$ cat src/rtl/instr_fetch_unit_if.sv
// Fetch-unit bus bundle: program-memory request/response, decode handshake and redirect.
// "master" is the fetch unit side, "slave" is the memory/core side.
interface instr_fetch_unit_if #(
    parameter int ADDR_WIDTH = 32
);
    logic                  mem_req_valid;
    logic                  mem_req_ready;
    logic [ADDR_WIDTH-1:0] mem_req_addr;
    logic                  mem_rsp_valid;
    logic [31:0]           mem_rsp_data;
    logic                  instr_valid;
    logic                  instr_ready;
    logic [31:0]           instr_data;
    logic [ADDR_WIDTH-1:0] instr_pc;
    logic                  redirect_valid;
    logic [ADDR_WIDTH-1:0] redirect_pc;

    modport master (
        output mem_req_valid, mem_req_addr,
        input  mem_req_ready, mem_rsp_valid, mem_rsp_data,
        output instr_valid, instr_data, instr_pc,
        input  instr_ready, redirect_valid, redirect_pc
    );

    modport slave (
        input  mem_req_valid, mem_req_addr,
        output mem_req_ready, mem_rsp_valid, mem_rsp_data,
        input  instr_valid, instr_data, instr_pc,
        output instr_ready, redirect_valid, redirect_pc
    );
endinterface

$ cat src/rtl/instr_fetch_unit.sv
// Instruction fetch stage: credit-limited program-memory requests, in-order prefetch FIFO
// and redirect flush that discards every response still owed to the old path.
module instr_fetch_unit #(
    parameter int                    ADDR_WIDTH = 32,
    parameter logic [ADDR_WIDTH-1:0] RESET_PC   = '0,
    parameter int                    DEPTH      = 4
) (
    input  logic                   clk,
    input  logic                   reset,
    instr_fetch_unit_if.master     bus
);
    localparam int PW = $clog2(DEPTH);
    localparam int CW = PW + 1;
    localparam logic [CW:0] DEPTH_C = (CW + 1)'(DEPTH);

    logic                  active;
    logic [ADDR_WIDTH-1:0] fetch_pc;
    logic [ADDR_WIDTH-1:0] rsp_pc;
    logic [CW-1:0]         outstanding;
    logic [CW-1:0]         drop;
    logic [CW-1:0]         count;
    logic [PW-1:0]         rd_ptr;
    logic [PW-1:0]         wr_ptr;
    logic [31:0]           data_q [DEPTH];
    logic [ADDR_WIDTH-1:0] pc_q   [DEPTH];

    logic                  req_fire;
    logic                  push;
    logic                  pop;
    logic [CW:0]           in_use;
    logic [ADDR_WIDTH-1:0] redirect_base;
    logic [CW-1:0]         outstanding_nxt;
    logic [CW-1:0]         drop_nxt;
    logic [CW-1:0]         count_nxt;

    // Slots already promised (live in-flight requests plus buffered words) bound the request rate,
    // so every accepted response is guaranteed room without any backpressure path.
    assign in_use            = {1'b0, outstanding} - {1'b0, drop} + {1'b0, count};
    assign bus.mem_req_valid = active && (in_use < DEPTH_C);
    assign bus.mem_req_addr  = fetch_pc;
    assign bus.instr_valid   = (count != '0);
    assign bus.instr_data    = data_q[rd_ptr];
    assign bus.instr_pc      = pc_q[rd_ptr];

    assign req_fire      = bus.mem_req_valid && bus.mem_req_ready;
    assign push          = bus.mem_rsp_valid && (drop == '0) && !bus.redirect_valid;
    assign pop           = bus.instr_valid && bus.instr_ready;
    assign redirect_base = bus.redirect_pc & ~ADDR_WIDTH'(3);

    always_comb begin
        outstanding_nxt = outstanding + CW'(req_fire) - CW'(bus.mem_rsp_valid);
        drop_nxt        = drop;
        count_nxt       = count + CW'(push) - CW'(pop);
        if (bus.redirect_valid) begin
            drop_nxt  = outstanding_nxt;
            count_nxt = '0;
        end else if (bus.mem_rsp_valid && (drop != '0)) begin
            drop_nxt = drop - CW'(1);
        end
    end

    always_ff @(posedge clk or negedge reset) begin
        if (!reset) begin
            active      <= 1'b0;
            fetch_pc    <= RESET_PC;
            rsp_pc      <= RESET_PC;
            outstanding <= '0;
            drop        <= '0;
            count       <= '0;
            rd_ptr      <= '0;
            wr_ptr      <= '0;
            for (int i = 0; i < DEPTH; i++) begin
                data_q[i] <= '0;
                pc_q[i]   <= '0;
            end
        end else begin
            active      <= 1'b1;
            outstanding <= outstanding_nxt;
            drop        <= drop_nxt;
            count       <= count_nxt;
            if (bus.redirect_valid) begin
                fetch_pc <= redirect_base;
                rsp_pc   <= redirect_base;
                rd_ptr   <= '0;
                wr_ptr   <= '0;
            end else begin
                if (req_fire) begin
                    fetch_pc <= fetch_pc + ADDR_WIDTH'(4);
                end
                if (push) begin
                    data_q[wr_ptr] <= bus.mem_rsp_data;
                    pc_q[wr_ptr]   <= rsp_pc;
                    wr_ptr         <= wr_ptr + PW'(1);
                    rsp_pc         <= rsp_pc + ADDR_WIDTH'(4);
                end
                if (pop) begin
                    rd_ptr <= rd_ptr + PW'(1);
                end
            end
        end
    end
endmodule

$ cat src/flat_wrapper.sv
// flat-port wrapper written by rule: the top's interface ports become plain ports
module instr_fetch_unit_flat 
#(
    parameter int                    ADDR_WIDTH = 32,
    parameter logic [ADDR_WIDTH-1:0] RESET_PC   = '0,
    parameter int                    DEPTH      = 4
)
  (clk, reset, bus_mem_req_valid, bus_mem_req_addr, bus_mem_req_ready, bus_mem_rsp_valid, bus_mem_rsp_data, bus_instr_valid, bus_instr_data, bus_instr_pc, bus_instr_ready, bus_redirect_valid, bus_redirect_pc);
  instr_fetch_unit_if #(.ADDR_WIDTH(ADDR_WIDTH)) bus_i ();
  input  logic clk;
  input  logic reset;
  output wire logic [$bits(bus_i.mem_req_valid)-1:0] bus_mem_req_valid;
  output wire logic [$bits(bus_i.mem_req_addr)-1:0] bus_mem_req_addr;
  input wire logic [$bits(bus_i.mem_req_ready)-1:0] bus_mem_req_ready;
  input wire logic [$bits(bus_i.mem_rsp_valid)-1:0] bus_mem_rsp_valid;
  input wire logic [$bits(bus_i.mem_rsp_data)-1:0] bus_mem_rsp_data;
  output wire logic [$bits(bus_i.instr_valid)-1:0] bus_instr_valid;
  output wire logic [$bits(bus_i.instr_data)-1:0] bus_instr_data;
  output wire logic [$bits(bus_i.instr_pc)-1:0] bus_instr_pc;
  input wire logic [$bits(bus_i.instr_ready)-1:0] bus_instr_ready;
  input wire logic [$bits(bus_i.redirect_valid)-1:0] bus_redirect_valid;
  input wire logic [$bits(bus_i.redirect_pc)-1:0] bus_redirect_pc;
  assign bus_mem_req_valid = bus_i.mem_req_valid;
  assign bus_mem_req_addr = bus_i.mem_req_addr;
  assign bus_i.mem_req_ready = bus_mem_req_ready;
  assign bus_i.mem_rsp_valid = bus_mem_rsp_valid;
  assign bus_i.mem_rsp_data = bus_mem_rsp_data;
  assign bus_instr_valid = bus_i.instr_valid;
  assign bus_instr_data = bus_i.instr_data;
  assign bus_instr_pc = bus_i.instr_pc;
  assign bus_i.instr_ready = bus_instr_ready;
  assign bus_i.redirect_valid = bus_redirect_valid;
  assign bus_i.redirect_pc = bus_redirect_pc;
  instr_fetch_unit #(.ADDR_WIDTH(ADDR_WIDTH), .RESET_PC(RESET_PC), .DEPTH(DEPTH)) u_core (.clk(clk), .reset(reset), .bus(bus_i));
endmodule
$ cat config.mk
export PLATFORM = ihp-sg13g2
export DESIGN_NAME = instr_fetch_unit_flat
export DESIGN_NICKNAME = d
export VERILOG_FILES = /design/src/rtl/instr_fetch_unit_if.sv /design/src/rtl/instr_fetch_unit.sv /design/src/flat_wrapper.sv
export SDC_FILE = /design/constraint.sdc
export NUM_CORES = 1
export LEC_CHECK = 0
export BUFFER_PORTS_ARGS = -buffer_cell sg13g2_buf_1
export CAP_MARGIN = 20
export CELL_PAD_IN_SITES_DETAIL_PLACEMENT = 1
export CELL_PAD_IN_SITES_GLOBAL_PLACEMENT = 2
export CORE_MARGIN = 20
export CORE_UTILIZATION = 43
export DETAILED_ROUTE_END_ITERATION = 6
export PLACE_DENSITY_LB_ADDON = 0.1
export SYNTH_ARGS = -nofsm -noshare
export SYNTH_HDL_FRONTEND = slang
export SYNTH_SLANG_ARGS = --single-unit
export TNS_END_PERCENT = 100
$ cat constraint.sdc
create_clock -name clk -period 1.9 [get_ports clk]
set_input_delay 0.19 -clock clk [delete_from_list [all_inputs] [get_ports clk]]
set_output_delay 0.19 -clock clk [all_outputs]
set_load 0.03 [all_outputs]
==> out/metrics.yaml, run 1 <==
route:
  wl_metal4_um: 277
  routed_wl_um: 55910
  route.detailed.drc: 0
  vias_per_cell: 6.648
  route.metal3.wl_um: 26090
  via_count: 10280
  routedWlPerCell_um: 36.16
  drt-metal2-wl_um: 29550
  drtPass1Iterations: 4
  initialDrtViolationCount: 385
  ant_nets: 0
power:
  p_per_area_nw_per_um2: 683.7
  peakVddDrop_mv: 8.323
  p_leak_nw: 2106
synth:
  yosys_register_bits: 322
  synthTopCellsByArea: "dfrbpq_1 (56%), mux2_1 (16%), mux4_1 (8.4%), o21ai_1 (1.8%), nand2_1 (1.7%)"
  synth_area_per_cell_um2: 22.83
  synth_ff_type: "dfrbpq_1"
  ys_types: 35
  synth_top_cell_by_area: "dfrbpq_1"
  syn-instance-count: 1238
  synth_top_area_share_pct: 55.80
  seq_area_frac_synth_pct: 55.80
  syn_area_um2: 28270
  ys_warn_count: 1
layout:
  final_layout_size_suffix_gt1_share_pct: 7.439
  area_growth_pct: 15.31
  nets: 1610
  diodes: 0
  post-route-cell-area_um2: 32600
critical_path:
  crit_arrival_ps: 1970
  crit_buf_inv: 3
  crit_family: "compound AO/OA/AOI/OAI gates"
  crit_type: "reg2reg"
  critical_path.max_fanout: 8
  slowest_delay_ps: 260
  slowest_stage: "dfrbpq_1"
  reg2reg_slack_ps: 130
  path_cells: "nor2b_1, a21oi_1, o21ai_1, a21oi_1, a221oi_1, buf_8, buf_1, buf_1, or4_1, and3_1"
  critPathCaptureType: "register"
  worstPathRequired_ps: 2100
  critPathLaunchType: "register"
floorplanning:
  initial_utilization_pct: 43.63
  core_area_um2: 64790
  dieArea_um2: 87850
  tapCellCount: 0
  die_w_um: 296.4
  fp.dieH_um: 296.4
  fp-row-count: 67
  num_io_pins: 168
sta:
  drv_fanout: 0
  worst_pin_slew_ps: 407.8
  period_share_pct: 92.96
  max_freq_mhz: 566.2
  max_slew_margin_pct: 83.74
  slew_viol_final: 0
  rsz0062_at_grt: "no"
  finClkSkew_ps: 7.855
  min_period_ps: 1766
  hold_viol: 0
  fin_tns_setup_ps: 0
  finalSetupViolations: 0
clock_tree:
  hold_buffers: 0
  clkTransAtPathRegs_ps: 30
  worstSkewPairLatency_ps: 320
  root_buffer: "buf_8"
  cts_max_level: 3
  cts_setup_buffers: 0
  cts_tree: "built"
  numCtsBuffers: 50
  clk_path_buf_depth: 3
  cts.repair.resized: 0
  cts.sinks: 322
global_routing:
  grt-busiest-layer: "Metal2"
  grt_pass1_vias: 11530
  grt.metal2_usage_pct: 19.56
  use_metal4_pct: 0
  grt_max_degree: 9
  metal3_usage_pct: 13.75
  antenna_found_initial: 0
  overflow: 0
  grt_pass1_wl_um: 85380
  track_usage_pct: 8.191
placement:
  gp_congestion: 0.5365
  placed_area_um2: 30160
  dpl.hpwl_um: 43140
  portBuffers: 161
outcome:
  outcome: "finished, final reports clean"
min_path:
  hp-class: "in2reg"
job:
  maxCapViolCount: 0
[synthesized netlist by cell type (all sizes together), types with 20 or more instances]
master,n
o21ai,56
nand2,66
buf,116
inv,52
mux2,244
xnor2,23
and3,20
mux4,62
nand3,26
nor2,60
nand2b,23
a21oi,28
dfrbpq,322
[power by group]
group,switching [mW],internal [mW]
sequential,0.625,11.3
combinational,2.19,2.05
clock,2.07,4.07
total,4.88,17.4
[state kept, by name, summed over array words and instances (netlist names)]
| signal | count |
|---|---|
| u_core.count | 3 |
| u_core.wr_ptr | 2 |
| u_core.drop | 3 |
| u_core.active | 1 |
| u_core.rd_ptr | 2 |
| u_core.bus.mem_req_addr | 30 |
| u_core.outstanding | 3 |
| u_core.pc_q | 120 |
| u_core.rsp_pc | 30 |
| u_core.data_q | 128 |
[cell families after synthesis]
group	share of synthesized area, %
xor gates and xnor gates	1.694
AOI/OAI and AO/OA	3.818
muxes	24.02
other	0.05135
DFF	55.80
buffers and inverters	4.609
and+or+nand+nor	10.01
[path summary, 6_finish.rpt]
path                                        startpoint                                      end  depth (start not counted)
max                         u_core.drop[1]$_DFFE_PN0P_  u_core.bus.mem_req_addr[15]$_DFFE_PN0P_                         10
min                                 bus_redirect_pc[5]             u_core.rsp_pc[5]$_DFFE_PN0P_                          3
max reg2reg                 u_core.drop[1]$_DFFE_PN0P_  u_core.bus.mem_req_addr[15]$_DFFE_PN0P_                         10
min reg2reg                u_core.pc_q[69]$_DFFE_PN0P_              u_core.pc_q[69]$_DFFE_PN0P_                          2
max in group asynchronous                        reset            u_core.data_q[35]$_DFFE_PN0P_                          4
min in group asynchronous                        reset                  u_core.active$_DFF_PN0_                          2
[final cells by class]
cell class	instances	area, um^2
Clock buffer	58	2435
Fill cell	3936	32200
Inverter	52	283.0
Multi-Input combinational cell	746	11180
Sequential cell	322	15770
Tie cell	5	36.29
Timing Repair Buffer	363	2892
[metrics by stage]
| stage | worst slack, ps | hold slack, ps | total power, mW | cells | util, % |
|---|---|---|---|---|---|
| after global routing | 0.5120 | 58.50 | 23.10 | 1546 | 50.31 |
| final | 133.8 | 84.48 | 22.29 | 1546 | 50.31 |
| after floorplan | 344.7 | 262.2 | 14.96 | 1241 | - |
| after detailed placement | 97.59 | 276.0 | 16.31 | 1488 | 46.55 |
| after global placement | 125.8 | 271.8 | 16.22 | 1488 | 46.55 |
| after CTS | 110.5 | 60.47 | 22.46 | 1546 | 50.31 |
[metal layers]
layer	share of wire (%)	vias up
Metal1	-	5351
Metal2	53	4868
Metal3	47	59
Metal4	0.50	0
Metal5	0	-
[worst reg2reg max path, stage delays in order (launching register included)]
cell and delay [ps]:
dfrbpq_1 260, nor2b_1 210, a21oi_1 80, o21ai_1 110, a21oi_1 120, a221oi_1 230
buf_8 140, buf_1 160, buf_1 130, or4_1 90, and3_1 110
[layout by cell type (no fill, tap or decap), types with 7 or more instances in the layout]
| cell | count |
|---|---|
| nor3_1 | 7 |
| xor2_1 | 10 |
| a21oi_1 | 28 |
| or2_1 | 12 |
| inv_1 | 52 |
| buf_16 | 49 |
| a21o_1 | 7 |
| buf_2 | 35 |
| buf_1 | 310 |
| nand3_1 | 26 |
| nor2_1 | 60 |
| mux4_1 | 62 |
| dfrbpq_1 | 322 |
| or4_1 | 18 |
| nor4_1 | 15 |
| mux2_1 | 244 |
| and3_1 | 20 |
| and2_1 | 12 |
| nand4_1 | 14 |
| buf_8 | 16 |
| buf_4 | 11 |
| o21ai_1 | 56 |
| nand2_1 | 66 |
| a221oi_1 | 12 |
| nand2b_1 | 22 |
| xnor2_1 | 23 |
| and4_1 | 10 |
No activity file was read; power rests on OpenSTA's default activity.
==> inputs of run 2 (changes only) <==
--- a/config.mk
+++ b/config.mk
@@ -12,7 +12,7 @@
 export CORE_MARGIN = 20
 export CORE_UTILIZATION = 43
 export DETAILED_ROUTE_END_ITERATION = 6
-export PLACE_DENSITY_LB_ADDON = 0.1
+export PLACE_DENSITY = 0.86
 export SYNTH_ARGS = -nofsm -noshare
 export SYNTH_HDL_FRONTEND = slang
 export SYNTH_SLANG_ARGS = --single-unit
==> out/metrics.yaml, run 2 (synthesis gave the netlist of run 1 again) <==
power:
  p_leak_nw: 2114  # +0.37%
  cellInternalPower_mw: 17.42  # about the same
  peakVddDrop_mv: 16.31  # +96%
  switching_power_mw: 4.978  # +2.0%
  p_per_area_nw_per_um2: 687.4  # +0.55%
  combPwrFrac_pct: 19.2  # +0.2 points
  power_frac_clock_pct: 27.4  # about the same
  sequentialPowerShare_pct: 53.3  # about the same
  p_total_mw: 22.40  # +0.50%
  switching_share_pct: 22.22  # +0.33 points
route:
  vias_per_cell: 6.745  # +1.5%
  initialDrtViolationCount: 424  # +10%
  routed_wl_um: 56330  # +0.75%
  via_count: 10390  # +1.1%
  drt-metal2-wl_um: 30370  # +2.8%
  route.metal3.wl_um: 25740  # -1.3%
  drtPass1Iterations: 4  # unchanged
  ant_nets: 0  # unchanged
  route.detailed.drc: 0  # unchanged
  wl_metal4_um: 215  # -22%
  routedWlPerCell_um: 36.58  # +1.1%
layout:
  multi_input_area_um2: 11200  # +0.18%
  reg_top3: "u_core.data_q: 128 flops, u_core.pc_q: 120 flops"
  top_register: "u_core.data_q"
  layout_commonest_cell: "dfrbpq_1"
  fillCellCount: 3892  # -1.1%
  final_layout_size_suffix_gt1_share_pct: 7.338  # -0.10 points
  area.sequential_um2: 15770  # unchanged
  diodes: 0  # unchanged
  nets: 1604  # -0.37%
  area_growth_pct: 15.25  # about the same
  post-route-cell-area_um2: 32580  # about the same
  mostFrequentLayoutCells: "dfrbpq_1 (322), buf_1 (309), mux2_1 (244)"
  largest_reg_flops: 128  # unchanged
floorplanning:
  num_io_pins: 168  # unchanged
  tapCellCount: 0  # unchanged
  core_area_um2: 64790  # unchanged
  fp-row-count: 67  # unchanged
  die_w_um: 296.4  # unchanged
  initial_utilization_pct: 43.63  # unchanged
  fp.dieH_um: 296.4  # unchanged
  dieArea_um2: 87850  # unchanged
clock_tree:
  clk_path_buf_depth: 3  # unchanged
  numCtsBuffers: 50  # unchanged
  clkTransAtPathRegs_ps: 30  # about the same
  cts.sinks: 322  # unchanged
  root_buffer: "buf_8"
  worstSkewPairLatency_ps: 330  # about the same
  cts_tree: "built"
  cts_max_level: 3  # unchanged
placement:
  portBuffers: 161  # unchanged
  dp_slack_ps: 89.48  # -8.116 ps
  gp_congestion: 0.5450  # +1.6%
  placed_area_um2: 30110  # -0.18%
  dpl.hpwl_um: 43460  # +0.74%
critical_path:
  critPathCaptureType: "register"
  critPathLaunchType: "register"
  crit_arrival_ps: 1980  # about the same
  worstPathRequired_ps: 2090  # about the same
  reg2reg_slack_ps: 120  # -20 ps
  crit_type: "reg2reg"
  critical_path.max_fanout: 8  # unchanged
sta:
  finalSetupViolations: 0  # unchanged
  drv_fanout: 0  # unchanged
  rsz0062_at_grt: "no"
  fin_hold_ws_ps: 67.59  # -16.89 ps
  fin_tns_setup_ps: 0  # unchanged
  finClkSkew_ps: 10.88  # +3.023 ps
  max_freq_mhz: 560.4  # -1.0%
  slew_viol_final: 0  # unchanged
  period_share_pct: 93.91  # +0.96 points
  max_slew_margin_pct: 86.25  # +2.5 points
  hold_viol: 0  # unchanged
  worst_pin_slew_ps: 344.8  # -63.00 ps
  fin_ws_ps: 115.7  # -18.16 ps
  min_period_ps: 1784  # +18.16 ps
global_routing:
  grt_pass1_vias: 11690  # +1.4%
  overflow: 0  # unchanged
  antenna_found_initial: 0  # unchanged
  grt_max_degree: 9  # unchanged
  grt_pass1_wl_um: 87030  # +1.9%
  track_usage_pct: 8.316  # +0.13 points
job:
  maxCapViolCount: 0  # unchanged
min_path:
  hp-class: "in2reg"
outcome:
  outcome: "finished, final reports clean"
[run 2: cell count changes in the layout (fill, tap and decap cells not counted)]
cell / previous run / this run
buf_1: 310 / 309
a21oi_1: 28 / 27
nor2b_1: 5 / 4
nor2b_2: 0 / 1
a21oi_2: 0 / 1
buf_8: 16 / 17
nor4_1: 15 / 14
buf_2: 35 / 29
nor4_2: 2 / 3
[run 2: path summary, 6_finish.rpt]
path                                                          end                       startpoint  depth (start not counted)
max                        u_core.bus.mem_req_addr[7]$_DFFE_PN0P_  u_core.outstanding[1]$_DFF_PN0_                         10
min                                 u_core.rsp_pc[25]$_DFFE_PN0P_              bus_redirect_pc[25]                          3
max reg2reg                u_core.bus.mem_req_addr[7]$_DFFE_PN0P_  u_core.outstanding[1]$_DFF_PN0_                         10
min reg2reg                           u_core.pc_q[66]$_DFFE_PN0P_      u_core.pc_q[66]$_DFFE_PN0P_                          2
max in group asynchronous          u_core.data_q[116]$_DFFE_PN0P_                            reset                          4
min in group asynchronous                 u_core.active$_DFF_PN0_                            reset                          1
[run 2: final cells by class]
cell class / count / area share [%]
repair buffers: 357 / 8.760
inverters: 52 / 0.8688
clock buffers: 58 / 7.474
flip-flops and latches: 322 / 48.42
multi-input cells: 746 / 34.37
tie cells: 5 / 0.1114
[run 2: metal layers]
| metal | global-route usage [%] | share of wire [%] | up-vias |
|---|---|---|---|
| Metal1 | - | - | 5332 |
| Metal2 | 20.47 | 54 | 4999 |
| Metal3 | 13.48 | 46 | 57 |
| Metal4 | 0 | 0.38 | 0 |
| Metal5 | 0 | 0 | - |
[run 2: critical path: stages, from the launching register on]
cell	delay (ps)
dfrbpq_1	220
buf_2	150
nor2b_1	140
a21oi_2	70
nor4_1	240
a221oi_1	170
buf_8	130
buf_1	110
buf_1	160
nor4_1	200
a221oi_1	70
[run 2: through the flow]
step                utilization [%]  std cells
floorplan                         -       1241
global placement              46.47       1481
detailed placement            46.47       1481
CTS                           50.23       1539
global route                  50.28       1540
finish                        50.28       1540
[run 2: power groups by stage]
stage	Combinational (mW)	Clock (mW)	Sequential (mW)
floorplan	3.19	0	11.8
global placement	4.24	0	11.9
detailed placement	4.34	0	12.0
CTS	4.38	6.17	12.0
global route	4.65	6.43	12.1
finish	4.31	6.15	11.9
[run 2: timing repair]
item	4_1_cts	5_1_grt
setup buffers	0	1
hold buffers	0	0
gates resized for setup	0	4
setup endpoints to repair	0	27
endpoints found under the hold margin	0	0
==> inputs of run 3 (changes only) <==
--- a/config.mk
+++ b/config.mk
@@ -13,6 +13,7 @@
 export CORE_UTILIZATION = 43
 export DETAILED_ROUTE_END_ITERATION = 6
 export PLACE_DENSITY = 0.86
+export REMOVE_ABC_BUFFERS = 1
 export SYNTH_ARGS = -nofsm -noshare
 export SYNTH_HDL_FRONTEND = slang
 export SYNTH_SLANG_ARGS = --single-unit
==> out/metrics.yaml, run 3 (synthesis gave the netlist of run 1 again) <==
power:
  peakVddDrop_mv: 10.35  # -37%
  p_leak_nw: 2107  # -0.34%
  p_total_mw: 22.37  # -0.11%
  p_per_area_nw_per_um2: 686.6  # -0.13%
clock_tree:
  hold_buffers: 0  # unchanged
  cts_max_level: 3  # unchanged
  numCtsBuffers: 50  # unchanged
  clkTransAtPathRegs_ps: 30  # about the same
  cts.sinks: 322  # unchanged
  cts.repair.resized: 0  # unchanged
  worstSkewPairLatency_ps: 320  # about the same
  root_buffer: "buf_8"
  cts_setup_buffers: 0  # unchanged
  cts_tree: "built"
  clk_path_buf_depth: 3  # unchanged
min_path:
  whs_endpoint: "u_core.rsp_pc[25]$_DFFE_PN0P_"
  hold_depth: 3  # unchanged
  hp-class: "in2reg"
  worstHoldStart: "bus_redirect_pc[25]"
critical_path:
  path_cells: "nand2b_2, buf_1, nor3_1, and2_1, nand3_1, buf_4, buf_1, mux2_1"
  crit_arrival_ps: 1970  # about the same
  crit_buf_inv: 3  # -1
  crit_top_cell: "buf_1"
  crit_family: "simple AND/OR/NAND/NOR gates"
  worstPathRequired_ps: 2090  # about the same
  slowest_stage: "nand3_1"
  reg2reg_slack_ps: 120  # about the same
  critPathLaunchType: "register"
  crit_type: "reg2reg"
  critical_path.max_fanout: 8  # unchanged
  critPathCaptureType: "register"
  worstReg2RegEnd: "u_core.data_q[91]$_DFFE_PN0P_"
  slowest_delay_ps: 310  # +70 ps
  rr_worst_depth: 8  # -2
  regToRegStartpoint: "u_core.drop[0]$_DFFE_PN0P_"
floorplanning:
  die_w_um: 296.4  # unchanged
  fp.dieH_um: 296.4  # unchanged
  num_io_pins: 168  # unchanged
  core_area_um2: 64790  # unchanged
  tapCellCount: 0  # unchanged
  fp-row-count: 67  # unchanged
  dieArea_um2: 87850  # unchanged
  initial_utilization_pct: 43.63  # unchanged
layout:
  final_layout_size_suffix_gt1_share_pct: 7.578  # +0.24 points
  post-route-cell-area_um2: 32580  # about the same
  mostFrequentLayoutCells: "dfrbpq_1 (322), buf_1 (306), mux2_1 (244)"
  final_cells: 1544  # +0.26%
  nets: 1608  # +0.25%
  diodes: 0  # unchanged
  reg_top3: "u_core.data_q: 128 flops, u_core.pc_q: 120 flops"
  area_growth_pct: 15.27  # about the same
  final_util_pct: 50.29  # about the same
  top_register: "u_core.data_q"
  largest_reg_flops: 128  # unchanged
  layout_commonest_cell: "dfrbpq_1"
route:
  via_count: 10560  # +1.7%
  route.metal3.wl_um: 24100  # -6.4%
  initialDrtViolationCount: 484  # +14%
  routedWlPerCell_um: 36.66  # +0.22%
  drtPass1Iterations: 4  # unchanged
  routed_wl_um: 56600  # +0.48%
  ant_nets: 0  # unchanged
  wl_metal4_um: 842  # +290%
  route.detailed.drc: 0  # unchanged
  top_layer: "Metal5"
  drt-metal2-wl_um: 31650  # +4.2%
  vias_per_cell: 6.840  # +1.4%
global_routing:
  antenna_found_initial: 0  # unchanged
  track_usage_pct: 8.343  # +0.027 points
  overflow: 0  # unchanged
  grt_pass1_wl_um: 87620  # +0.68%
  grt_pass1_vias: 11720  # +0.27%
  grt_max_degree: 9  # unchanged
sta:
  finClkSkew_ps: 9.726  # -1.152 ps
  min_period_ps: 1776  # -8.190 ps
  fin_hold_ws_ps: 72.40  # +4.816 ps
  fin_tns_setup_ps: 0  # unchanged
  max_slew_margin_pct: 85.21  # -1.0 points
  drv_fanout: 0  # unchanged
  rsz0062_at_grt: "no"
  period_share_pct: 93.48  # -0.43 points
  slew_viol_final: 0  # unchanged
  hold_viol: 0  # unchanged
  finalSetupViolations: 0  # unchanged
  max_freq_mhz: 563.0  # +0.46%
  fin_ws_ps: 123.8  # +8.190 ps
  worst_pin_slew_ps: 370.9  # +26.12 ps
placement:
  dp_cells: 1486  # +0.34%
  placed_area_um2: 30150  # +0.14%
  dpl.hpwl_um: 43720  # +0.61%
  gp_congestion: 0.5295  # -2.8%
  dp_slack_ps: 57.37  # -32.11 ps
  portBuffers: 161  # unchanged
outcome:
  outcome: "finished, final reports clean"
job:
  maxCapViolCount: 0  # unchanged
==> run 3: worst max path at each step <==
stage / start / to / slack, ps / depth (start not counted)
global route: u_core.rd_ptr[0]$_DFFE_PN0P_ / bus_instr_data[24] / 2 / 3
floorplan: u_core.drop[0]$_DFFE_PN0P_ / u_core.pc_q[34]$_DFFE_PN0P_ / -1630 / 5
CTS: u_core.rd_ptr[0]$_DFFE_PN0P_ / bus_instr_data[7] / 90 / 3
global placement: bus_mem_rsp_valid / u_core.data_q[68]$_DFFE_PN0P_ / 90 / 9
finish: u_core.drop[0]$_DFFE_PN0P_ / u_core.data_q[91]$_DFFE_PN0P_ / 120 / 8
detailed placement: bus_mem_rsp_valid / u_core.data_q[83]$_DFFE_PN0P_ / 60 / 9
==> run 3: tightest hold or removal path, stage by stage <==
cell and delay [ps]:
buf_1 60, nor2_1 40, a21oi_1 40
==> run 3: area by class of cell <==
| cell class | count | area (um^2) |
|---|---|---|
| inverter | 52 | 283.0 |
| multi-input combinational | 746 | 11180 |
| clock buffer | 58 | 2435 |
| fill | 3911 | 32210 |
| sequential | 322 | 15770 |
| tie | 5 | 36.29 |
| timing repair buffer | 361 | 2879 |
==> run 3: layer usage <==
layer | global-route usage (%) | vias up
Metal5 | 0 | -
Metal2 | 21.45 | 5085
Metal4 | 0.2040 | 2
Metal1 | - | 5352
Metal3 | 12.64 | 122
==> run 3: power by group <==
group	switching (mW)	internal, mW
Combinational	2.24	2.05
Clock	2.04	4.07
Sequential	0.681	11.3
Total	4.96	17.4
